## src/rtl/fp_divider.sv

```systemverilog
// Sequential FP32 divider: quotient = num1 / num2.
// A restoring divider produces one quotient bit per clock. Operands and the
// result each travel over a valid/ready handshake. Special operands bypass
// the divider and go straight to DONE.
module fp_divider (
  input  logic        clk,
  input  logic        rst_n,
  input  logic [31:0] num1,
  input  logic [31:0] num2,
  input  logic        in_valid,
  output logic        in_ready,
  output logic [31:0] quotient,
  output logic        div_by_zero,
  output logic        out_valid,
  input  logic        out_ready
);

  // 24 significand bits + 1 normalisation bit + 1 guard bit
  localparam int ITER = 26;
  localparam logic [4:0] LAST_COUNT = 5'(ITER - 1);

  localparam logic [31:0] QNAN = 32'h7FC0_0000;

  typedef enum logic [1:0] {
    IDLE   = 2'd0,
    DIVIDE = 2'd1,
    NORM   = 2'd2,
    DONE   = 2'd3
  } state_t;

  state_t      state_reg, state_next;
  logic        sign_reg;
  logic [7:0]  ea_reg, eb_reg;
  logic [23:0] mb_reg;
  logic [24:0] rem_reg;
  logic [25:0] q_reg;
  logic [4:0]  count_reg;
  logic [31:0] quotient_reg;
  logic        dbz_reg;
  logic        out_valid_reg;

  logic        accept;
  logic        fire;

  // operand fields as presented on the input ports
  logic        sign_in;
  logic [7:0]  ea_in, eb_in;

  // special-case decode
  logic        special;
  logic [31:0] spec_q;
  logic        spec_dbz;

  // restoring divide step
  logic        ge;
  logic [23:0] rem_diff;
  logic [23:0] rem_keep;
  logic [24:0] rem_step;
  logic [25:0] q_step;

  // normalise / round
  logic [22:0]        sig;
  logic               guard;
  logic [23:0]        sig_round;
  logic               carry;
  logic signed [9:0]  ea_ext, eb_ext, bias, carry_ext, e_norm;
  logic [31:0]        norm_q;

  assign in_ready    = (state_reg == IDLE);
  assign accept      = in_valid && (state_reg == IDLE);
  assign fire        = out_valid_reg && out_ready;
  assign quotient    = quotient_reg;
  assign div_by_zero = dbz_reg;
  assign out_valid   = out_valid_reg;

  assign sign_in = num1[31] ^ num2[31];
  assign ea_in   = num1[30:23];
  assign eb_in   = num2[30:23];

  // Special operands, checked in priority order; exponent 0 is treated as zero
  always_comb begin
    special  = 1'b1;
    spec_q   = 32'h0;
    spec_dbz = 1'b0;
    if (ea_in == 8'h00 && eb_in == 8'h00) begin
      spec_q = QNAN;
    end else if (ea_in == 8'hFF && eb_in == 8'hFF) begin
      spec_q = QNAN;
    end else if (ea_in == 8'h00) begin
      spec_q = {sign_in, 31'b0};
    end else if (eb_in == 8'h00) begin
      spec_q   = {sign_in, 8'hFF, 23'b0};
      spec_dbz = 1'b1;
    end else if (ea_in == 8'hFF) begin
      spec_q = {sign_in, 8'hFF, 23'b0};
    end else if (eb_in == 8'hFF) begin
      spec_q = {sign_in, 31'b0};
    end else begin
      special = 1'b0;
    end
  end

  // One restoring step. After a subtraction the remainder is below mb, so the
  // low 24 bits of the difference are exact and the shift never overflows.
  always_comb begin
    ge       = (rem_reg >= {1'b0, mb_reg});
    rem_diff = rem_reg[23:0] - mb_reg;
    rem_keep = ge ? rem_diff : rem_reg[23:0];
    rem_step = {rem_keep, 1'b0};
    q_step   = {q_reg[24:0], ge};
  end

  // Normalise on q[25], round half-up with the guard bit, then range-check.
  // Rounding the 23-bit fraction alone: a carry into bit 23 is exactly the
  // overflow of {1,fraction}, and leaves the fraction bits at zero.
  always_comb begin
    sig       = q_reg[25] ? q_reg[24:2] : q_reg[23:1];
    guard     = q_reg[25] ? q_reg[1]    : q_reg[0];
    sig_round = {1'b0, sig} + {23'b0, guard};
    carry     = sig_round[23];
    ea_ext    = {2'b00, ea_reg};
    eb_ext    = {2'b00, eb_reg};
    bias      = q_reg[25] ? 10'sd127 : 10'sd126;
    carry_ext = {9'b0, carry};
    e_norm    = ea_ext - eb_ext + bias + carry_ext;
    if (e_norm <= 10'sd0) begin
      norm_q = {sign_reg, 31'b0};
    end else if (e_norm >= 10'sd255) begin
      norm_q = {sign_reg, 8'hFF, 23'b0};
    end else begin
      norm_q = {sign_reg, e_norm[7:0], sig_round[22:0]};
    end
  end

  // Next-state decode
  always_comb begin
    state_next = state_reg;
    case (state_reg)
      IDLE:    if (accept) state_next = special ? DONE : DIVIDE;
      DIVIDE:  if (count_reg == LAST_COUNT) state_next = NORM;
      NORM:    state_next = DONE;
      DONE:    if (fire) state_next = IDLE;
      default: state_next = IDLE;
    endcase
  end

  // State register
  always_ff @(posedge clk or negedge rst_n) begin
    if (!rst_n) state_reg <= IDLE;
    else        state_reg <= state_next;
  end

  // Operand capture, divider iteration and result registers
  always_ff @(posedge clk or negedge rst_n) begin
    if (!rst_n) begin
      sign_reg     <= 1'b0;
      ea_reg       <= 8'h0;
      eb_reg       <= 8'h0;
      mb_reg       <= 24'h0;
      rem_reg      <= 25'h0;
      q_reg        <= 26'h0;
      count_reg    <= 5'h0;
      quotient_reg <= 32'h0;
      dbz_reg      <= 1'b0;
    end else begin
      case (state_reg)
        IDLE: begin
          if (in_valid) begin
            sign_reg  <= sign_in;
            ea_reg    <= ea_in;
            eb_reg    <= eb_in;
            mb_reg    <= {1'b1, num2[22:0]};
            rem_reg   <= {2'b01, num1[22:0]};
            q_reg     <= 26'h0;
            count_reg <= 5'h0;
            if (special) begin
              quotient_reg <= spec_q;
              dbz_reg      <= spec_dbz;
            end else begin
              dbz_reg      <= 1'b0;
            end
          end
        end
        DIVIDE: begin
          rem_reg   <= rem_step;
          q_reg     <= q_step;
          count_reg <= count_reg + 5'd1;
        end
        NORM: quotient_reg <= norm_q;
        default: ;
      endcase
    end
  end

  // out_valid follows DONE by one edge and drops on the output handshake
  always_ff @(posedge clk or negedge rst_n) begin
    if (!rst_n) out_valid_reg <= 1'b0;
    else        out_valid_reg <= (state_reg == DONE) && !fire;
  end

endmodule
```

## config.mk

```make
export PLATFORM = asap7
export DESIGN_NAME = fp_divider
export DESIGN_NICKNAME = d
export VERILOG_FILES = /design/src/rtl/fp_divider.sv
export SDC_FILE = /design/constraint.sdc
export NUM_CORES = 1
export LEC_CHECK = 0
export BUFFER_PORTS_ARGS = -buffer_cell BUFx4_ASAP7_75t_R
export CAP_MARGIN = 20
export CORE_UTILIZATION = 60
export CORNER = BC
export CTS_CLUSTER_DIAMETER = 8
export DETAILED_ROUTE_END_ITERATION = 16
export HOLD_SLACK_MARGIN = 12.0
export PLACE_DENSITY = 0.93
export SYNTH_ARGS = -nofsm -noshare
export SYNTH_HDL_FRONTEND = slang
export SYNTH_SLANG_ARGS = --single-unit
```

## constraint.sdc

```tcl
# times in ps, capacitances in fF
create_clock -name clk -period 625 [get_ports clk]
set_clock_uncertainty 5 [all_clocks]
set_input_delay 125 -clock clk [delete_from_list [all_inputs] [get_ports clk]]
set_output_delay 125 -clock clk [all_outputs]
set_load 1 [all_outputs]
```

==> results.py, run 1 <==
metrics = {
    "outcome": {
        "run_status": "completed",
    },
    "layout": {
        "final_cell_mix": "DFFASRHQNx1 (133), TIEHIx1 (133), AO21x1 (115)",
        "drive_above_1_share_pct": 32.5,
        "largest_register_ffs": 32,
        "antennaDiodeCount": 0,
        "finalNetCount": 1233,
        "area_growth_syn_to_layout_pct": 16.0,
        "stdcell_count": 1281,
    },
    "worst_setup_path": {
        "arrival_ps": 647,
        "crit_fanout": 23,
        "critPathMaxStageDelay_ps": 67,
        "crit_required_ps": 666,
        "slowest_stage": "DFFASRHQNx1",
        "path_cells": "INVx1 > AND2x2 > OR5x1 > OR3x2 > OR4x1 > OR3x1 > OR5x1 > OR3x1 > OR2x2 > FAx1 > NOR2x1 > AND2x2 > AND4x1 > AND3x1 > INVx1 > AO31x2 > NAND3x1 > BUFx3 > OAI22x1",
        "startpoint_type": "flop",
        "endpoint_kind": "flop",
        "worstSetupPathType": "reg2reg",
    },
    "placed_design": {
        "dp_cells": 1249,
        "gp_congestion": 0.595,
        "portBuffers": 102,
        "dpl.hpwl_mm": 1.90,
        "dp_slack_ps": 28.1,
    },
    "global_routing": {
        "busiest_layer": "M2",
        "grt_pass1_wl_mm": 4.24,
        "grt.m2_usage_pct": 24.9,
        "grt_pass1_vias": 8976,
        "track_usage_pct": 11.3,
        "grt_max_degree": 93,
        "grt_use_m3_pct": 23.9,
        "overflow": 0,
        "m4_usage_pct": 3.39,
    },
    "power_and_ir_drop": {
        "cellLeakagePower_nw": 82.2,
        "power_density_mw_per_mm2": 20200,
        "ir_drop_uv": 5890,
    },
    "synth": {
        "netlist_top_cells_area": "DFFASRHQNx1 (38%), XNOR2x2 (8.4%), AO21x1 (7.6%)",
        "ys_ff_latch": 133,
        "synth_ff_type": "DFFASRHQNx1",
        "ys_warn_count": 1,
        "synth_top_area_cell": "DFFASRHQNx1",
        "syn_area_sq_um": 133,
        "yosysUniqueCellTypes": 40,
        "async_flop_share_pct": 100,
        "synth_cells": 950,
        "syn_avg_cell_area_sq_um": 0.140,
        "ys_seq_area_share_pct": 37.9,
        "synth_top_area_share_pct": 37.9,
    },
    "clocking": {
        "hold_buffers": 0,
        "cts_setup_buffers": 0,
        "clock_latency_ps": 64,
        "cts_max_level": 4,
        "clock_sinks": 133,
        "cts-buffers-inserted": 17,
        "clk_path_buf_depth": 2,
        "root_buffer": "BUFx4",
        "clk_pin_slew_ps": 12,
        "cts_resized": 0,
        "cts_tree": "done",
    },
    "sta": {
        "fin_crit_sh_pct": 97.1,
        "slew_headroom_pct": 31.5,
        "slew_violations": 0,
        "setup_violations": 0,
        "rsz0062_at_grt": "false",
        "tightest_slew_ps": 219,
        "holdWs_ps": 33.0,
        "setup_slack_ps": 18.4,
        "tns_ps": 0,
        "hold_viol": 0,
        "fmax_mhz": 1650,
        "period_needed_ps": 607,
    },
    "run": {
        "maxCapViolations": 0,
    },
    "route": {
        "drc": 0,
        "vias": 9577,
        "viasPerCell": 7.48,
        "post_drt_wl_per_cell_microns": 2.03,
        "drtAntennaViolNets": 0,
        "dr.first_iter.drc_count": 282,
        "dr.pass1.iters": 4,
        "drt_wl_total_mm": 2.60,
    },
    "floorplan": {
        "rows": 54,
        "core-area_sq_um": 217,
        "die_x_microns": 16.9,
        "start_util_pct": 61.4,
        "die_area_sq_um": 285,
        "die_y_microns": 16.9,
        "num_io_pins": 103,
    },
    "min_path": {
        "hold_path_class": "reg2reg",
    },
}
-- logic make-up (layout without fill, tap and decap cells) --
group	Yosys count	after routing	share of synthesized area (%)
fa+ha+maj	21	21	2.35
compound gates	290	290	25.4
xor+xnor	79	79	9.55
buf+inv	160	251	6.48
other cells	1	133	0.0329
simple gates	266	266	18.3
flops	133	133	37.9
-- power by group --
group | total [mW] | internal, mW | leakage, nW | switching [mW]
sequential | 0.754 | 0.557 | 15.2 | 0.197
combinational | 2.02 | 1.12 | 62.4 | 0.900
clock | 0.332 | 0.194 | 4.54 | 0.137
total | 3.11 | 1.87 | 82.2 | 1.23
-- worst paths after layout --
kind,slack (ps),from,depth (start not counted),end
worst max-delay path,18,q_reg[25],19,quotient[3]
worst min-delay path,33,div_by_zero,1,div_by_zero
worst max register to register,18,q_reg[25],19,quotient[3]
worst min register to register,33,div_by_zero,1,div_by_zero
max in group asynchronous,400,rst_n,2,q_reg[18]
min in group asynchronous,83,rst_n,1,quotient[27]
-- cells in the mapped netlist (5+ instances only) --
library cell / instances
OAI21x1: 9
OR3x1: 31
AND3x1: 31
AND2x2: 73
OA211x2: 20
INVx1: 109
AO21x1: 115
OAI22x1: 48
OR2x2: 24
AO32x1: 21
AND4x1: 11
DFFASRHQNx1: 133
OR4x1: 11
OA21x2: 18
BUFx2: 48
NAND2x1: 34
XNOR2x2: 70
AO221x1: 10
AOI211x1: 8
MAJx2: 16
AOI21x1: 14
NOR2x1: 33
AO22x1: 11
XOR2x2: 7
FAx1: 5
OR5x1: 7
-- final cells by class --
cell class,instances,area [sq um]
Tap cell,108,3.15
Multi-Input combinational cell,656,73.9
Clock buffer,22,4.20
Inverter,109,4.77
Fill cell,971,62.3
Timing Repair Buffer,110,11.1
Tie cell,133,5.82
Sequential cell,133,50.4
Clock inverter,10,0.831
-- critical path, delay by kind of cell, from the launching register on --
| family | cells | cell delay, ps |
|---|---|---|
| flip-flops | 1 | 67 |
| AND/OR/NAND/NOR | 13 | 360 |
| buffers and inverters | 3 | 81 |
| AO/OA/AOI/OAI | 2 | 39 |
| adder cells (fa/ha/maj) | 1 | 23 |
-- metrics by stage --
stage               area [sq um]  utilization (%)  total power [mW]
CTS                          154             71.2              3.10
floorplan                    139                -              2.53
global placement             149             68.9              2.73
detailed placement           149             68.9              2.76
finish                       154             71.2              3.11
global route                 154             71.2              3.20
-- metal layers --
metal  share of wire, %  wire (microns)
M6                    0               0
M3                   52            1360
M2                   32             825
M4                   13             328
M5                  3.4              88
M7                    0               0
Power figures use the tool's default switching activity.
==> inputs of run 2 (changes only) <==
Settings changed: CORE_UTILIZATION 60 to 33, PLACE_DENSITY 0.93 to 0.63.
==> results.py, run 2 (synthesis gave the netlist of run 1 again) <==
metrics = {
    "clocking": {
        "cts_tree": "done",
        "hold_buffers": 0,
        "clock_sinks": 133,
        "cts_setup_buffers": 0,
        "clk_pin_slew_ps": 14,
        "clock_latency_ps": 64,
        "clk_path_buf_depth": 2,
        "cts_max_level": 4,
        "cts-buffers-inserted": 17,
        "cts_resized": 0,
        "root_buffer": "BUFx4",
    },
    "layout": {
        "final_area_sq_um": 156,
        "area_growth_syn_to_layout_pct": 17.6,
        "largest_register_ffs": 32,
        "drive_above_1_share_pct": 32.5,
        "nFillCells": 1939,
        "finalNetCount": 1232,
        "antennaDiodeCount": 0,
        "final_cell_mix": "DFFASRHQNx1 (133), TIEHIx1 (133), AO21x1 (115)",
    },
    "outcome": {
        "run_status": "completed",
    },
    "power_and_ir_drop": {
        "power_density_mw_per_mm2": 19800,
        "cellLeakagePower_nw": 82.1,
        "finalPower_mw": 3.10,
        "ir_drop_uv": 4870,
    },
    "global_routing": {
        "track_usage_pct": 6.98,
        "grt_pass1_wl_mm": 4.40,
        "overflow": 0,
        "grt_max_degree": 99,
        "grt_pass1_vias": 8741,
    },
    "route": {
        "wl_m4_microns": 223,
        "m3_length_mm": 1.33,
        "drt_wl_total_mm": 2.76,
        "viasPerCell": 7.17,
        "dr.first_iter.drc_count": 282,
        "wl_m2_mm": 1.13,
        "drtAntennaViolNets": 0,
        "top_layer": "M5",
        "vias": 9458,
        "post_drt_wl_per_cell_microns": 2.09,
        "drc": 0,
        "dr.pass1.iters": 4,
    },
    "floorplan": {
        "die_x_microns": 22.1,
        "die_area_sq_um": 487,
        "rows": 74,
        "num_io_pins": 103,
        "die_y_microns": 22.1,
        "core-area_sq_um": 400,
        "start_util_pct": 33.2,
    },
    "sta": {
        "slew_violations": 0,
        "fin_crit_sh_pct": 93.3,
        "rsz0062_at_grt": "false",
        "slew_headroom_pct": 19.2,
        "setup_violations": 0,
        "hold_viol": 0,
        "tns_ps": 0,
        "tightest_slew_ps": 258,
        "fmax_mhz": 1720,
        "period_needed_ps": 583,
    },
    "worst_setup_path": {
        "worstSetupPathType": "reg2reg",
        "startpoint_type": "flop",
        "crit_required_ps": 667,
        "endpoint_kind": "flop",
        "crit_fanout": 23,
        "arrival_ps": 625,
        "rr_worst_depth": 20,
    },
    "placed_design": {
        "portBuffers": 102,
        "gp_congestion": 0.566,
        "placed_cell_area_sq_um": 150,
        "dpl.hpwl_mm": 2.03,
    },
    "min_path": {
        "holdPathStages": 1,
        "hold_path_class": "reg2reg",
    },
    "run": {
        "maxCapViolations": 0,
    },
}
[run 2: cell types whose count changed in the layout (fill, tap and decap cells not counted), sizes merged]
cell | before | now
INV | 119 | 118
CKINVDC | 0 | 5
BUF | 132 | 127
[run 2: layout make-up]
type / count / area, sq um / area share (%)
inverter: 109 / 4.77 / 3.05
sequential: 133 / 50.4 / 32.3
multi-input combinational: 656 / 73.9 / 47.3
tap: 148 / 4.32 / 2.76
tie: 133 / 5.82 / 3.72
timing repair buffer: 109 / 11.0 / 7.05
clock buffer: 18 / 3.60 / 2.30
clock inverter: 14 / 2.46 / 1.58
[run 2: metrics by stage]
step                util, %  std cells  hold WS [ps]  setup slack, ps
floorplan                 -       1082          31.9             84.1
global placement       37.5       1288          33.5             53.1
detailed placement     37.5       1288          33.8             47.3
CTS                    39.1       1320          34.0             44.9
global route           39.1       1320          34.9             22.1
finish                 39.1       1320          33.7             41.9
[run 2: routing by layer]
metal / GRT usage [%] / up-vias
M1: - / 3592
M2: 16.7 / 5340
M7: 0 / -
M3: 13.6 / 463
M5: 1.79 / 0
M6: 0 / 0
M4: 2.11 / 63
[run 2: final timing paths]
| kind | slack (ps) | start | end |
|---|---|---|---|
| worst max-delay path | 42 | q_reg[25] | quotient[6] |
| worst min-delay path | 34 | quotient[7] | quotient[7] |
| worst max register to register | 42 | q_reg[25] | quotient[6] |
| worst min register to register | 34 | quotient[7] | quotient[7] |
| max in group asynchronous | 445 | rst_n | eb_reg[3] |
| min in group asynchronous | 73 | rst_n | quotient[6] |
[run 2: critical path: stages (launching register included)]
cell and delay, ps:
DFFASRHQNx1 46, BUFx3 29, AND2x2 21, AO21x1 19
OR5x1 43, OR3x2 38, OR4x1 35, OR3x1 25
OR5x1 42, OR3x1 29, OR2x2 20, FAx1 23
NOR2x1 18, AND2x2 22, AND4x1 24, AND3x1 23
INVx1 12, AO31x2 21, NAND3x1 8, BUFx3 30
OAI22x1 19
[run 2: where the power goes]
part	internal, mW	switching [mW]	leakage [nW]	total [mW]
clock	0.179	0.157	4.54	0.336
combinational	1.12	0.887	62.3	2.01
sequential	0.557	0.192	15.2	0.749
total	1.86	1.24	82.1	3.10
==> inputs of run 3 (changes only) <==
Settings changed: CELL_PAD_IN_SITES_DETAIL_PLACEMENT from default to 0, CELL_PAD_IN_SITES_GLOBAL_PLACEMENT from default to 1, PLACE_DENSITY 0.63 to 0.72.
==> results.py, run 3 (synthesis gave the netlist of run 1 again) <==
metrics = {
    "layout": {
        "seqCellArea_sq_um": 50.4,
        "multi_input_area_sq_um": 73.9,
        "final_cell_mix": "DFFASRHQNx1 (133), TIEHIx1 (133), AO21x1 (115)",
        "nFillCells": 1991,
        "area_growth_syn_to_layout_pct": 17.9,
        "drive_above_1_share_pct": 32.5,
        "antennaDiodeCount": 0,
        "post-route-util_pct": 39.2,
        "finalNetCount": 1230,
        "largest_register_ffs": 32,
    },
    "sta": {
        "tightest_slew_ps": 233,
        "hold_viol": 0,
        "slew_headroom_pct": 27.2,
        "fmax_mhz": 1680,
        "slew_violations": 0,
        "tns_ps": 0,
        "setup_violations": 0,
        "rsz0062_at_grt": "false",
        "period_needed_ps": 597,
        "fin_crit_sh_pct": 95.5,
    },
    "clocking": {
        "clk_path_buf_depth": 2,
        "hold_buffers": 0,
        "cts_resized": 0,
        "clk_pin_slew_ps": 14,
        "cts_max_level": 4,
        "root_buffer": "BUFx4",
        "cts_setup_buffers": 0,
        "clock_sinks": 133,
        "cts_tree": "done",
        "cts-buffers-inserted": 17,
        "clock_latency_ps": 66,
    },
    "global_routing": {
        "grt_pass1_vias": 8711,
        "grt_max_degree": 76,
        "grt_pass1_wl_mm": 4.39,
        "overflow": 0,
        "track_usage_pct": 6.99,
    },
    "route": {
        "drtAntennaViolNets": 0,
        "drc": 0,
        "dr.pass1.iters": 4,
        "drt_wl_total_mm": 2.78,
        "dr.first_iter.drc_count": 248,
        "viasPerCell": 7.10,
        "vias": 9354,
        "post_drt_wl_per_cell_microns": 2.11,
    },
    "floorplan": {
        "num_io_pins": 103,
        "die_x_microns": 22.1,
        "die_area_sq_um": 487,
        "rows": 74,
        "core-area_sq_um": 400,
        "start_util_pct": 33.2,
        "die_y_microns": 22.1,
    },
    "min_path": {
        "holdPathStages": 1,
        "hold_end": "div_by_zero",
        "hold_path_class": "reg2reg",
        "min-delay-start": "div_by_zero",
    },
    "worst_setup_path": {
        "startpoint_type": "flop",
        "crit_required_ps": 667,
        "r2r_end": "quotient[10]",
        "rr_worst_depth": 19,
        "r2r_start": "q_reg[25]",
        "crit_fanout": 23,
        "worstSetupPathType": "reg2reg",
        "endpoint_kind": "flop",
        "arrival_ps": 639,
        "r2r_slack_ps": 28,
    },
    "placed_design": {
        "portBuffers": 102,
        "dpl.hpwl_mm": 2.02,
        "gp_congestion": 0.535,
    },
    "outcome": {
        "run_status": "completed",
    },
    "power_and_ir_drop": {
        "p_seq_share_pct": 24.5,
        "internal_power_mw": 1.86,
        "comb_power_share_pct": 64.3,
        "cellLeakagePower_nw": 82.1,
        "netSwitchingPower_mw": 1.24,
        "p_sw_share_pct": 40.0,
        "power_density_mw_per_mm2": 19800,
        "power_frac_clock_pct": 11.1,
        "ir_drop_uv": 4710,
    },
    "run": {
        "maxCapViolations": 0,
    },
}
-- run 3: cell types whose count changed in the layout (fill, tap and decap cells not counted), moves of 2 or more --
cell          previous run  this run
CKINVDCx5p33             2         4
INVx3                    4         0
INVx5                    3         5
BUFx3                    7         4
-- run 3: metal layers --
layer  routed length (microns)  part of all wire [%]  GRT usage [%]  vias to the layer above
M6                           0                     0              0                        0
M4                         189                   6.8           2.11                       65
M3                        1360                    49           14.1                      387
M2                        1160                    42           16.5                     5313
M5                          69                   2.5           1.52                        0
M7                           0                     0              0                        -
M1                           -                     -              -                     3589
-- run 3: worst max-delay path by stage --
stage              start           end  cells after the start
3_3_place_gp   q_reg[25]   quotient[8]                     19
6_report       q_reg[25]  quotient[10]                     19
4_1_cts        q_reg[25]   quotient[5]                     19
2_1_floorplan  q_reg[25]  quotient[10]                     19
3_5_place_dp   q_reg[25]   quotient[5]                     19
5_1_grt        q_reg[25]  quotient[10]                     19
-- run 3: power by group through the flow --
| stage | clock network, mW | logic, mW | registers (mW) |
|---|---|---|---|
| after CTS | 0.350 | 2.00 | 0.763 |
| after floorplan | 0 | 1.82 | 0.711 |
| after detailed placement | 0 | 2.00 | 0.770 |
| after global placement | 0 | 1.99 | 0.767 |
| final | 0.345 | 2.00 | 0.760 |
| after global routing | 0.361 | 2.08 | 0.776 |
-- run 3: worst max-delay path: stages, from the launching register on --
cell and delay [ps]:
DFFASRHQNx1 69, INVx2 30, AND2x2 27, OR5x1 44, OR3x2 38, OR4x1 35, OR3x1 25, OR5x1 42
OR3x1 29, OR2x2 21, FAx1 23, NOR2x1 18, AND2x2 22, AND4x1 24, AND3x1 23, INVx1 12
AO31x2 21, NAND3x1 8, BUFx3 31, OAI22x1 18
-- run 3: layout make-up --
cell class / count / area share (%)
Tie cell: 133 / 3.71
Multi-Input combinational cell: 656 / 47.2
Clock buffer: 18 / 2.30
Sequential cell: 133 / 32.2
Clock inverter: 14 / 1.91
Inverter: 109 / 3.05
Timing Repair Buffer: 107 / 6.96
Tap cell: 148 / 2.75
-- run 3: through the flow --
| stage | worst slack [ps] | total power [mW] | std cells | instance area [sq um] | hold slack, ps |
|---|---|---|---|---|---|
| after floorplan | 84.1 | 2.53 | 1082 | 139 | 31.9 |
| after detailed placement | 17.8 | 2.77 | 1286 | 150 | 33.2 |
| final | 28.3 | 3.10 | 1318 | 157 | 33.3 |
| after global placement | 21.4 | 2.75 | 1286 | 150 | 33.2 |
| after global routing | 9.34 | 3.22 | 1318 | 157 | 34.6 |
| after CTS | 13.3 | 3.11 | 1318 | 157 | 33.4 |
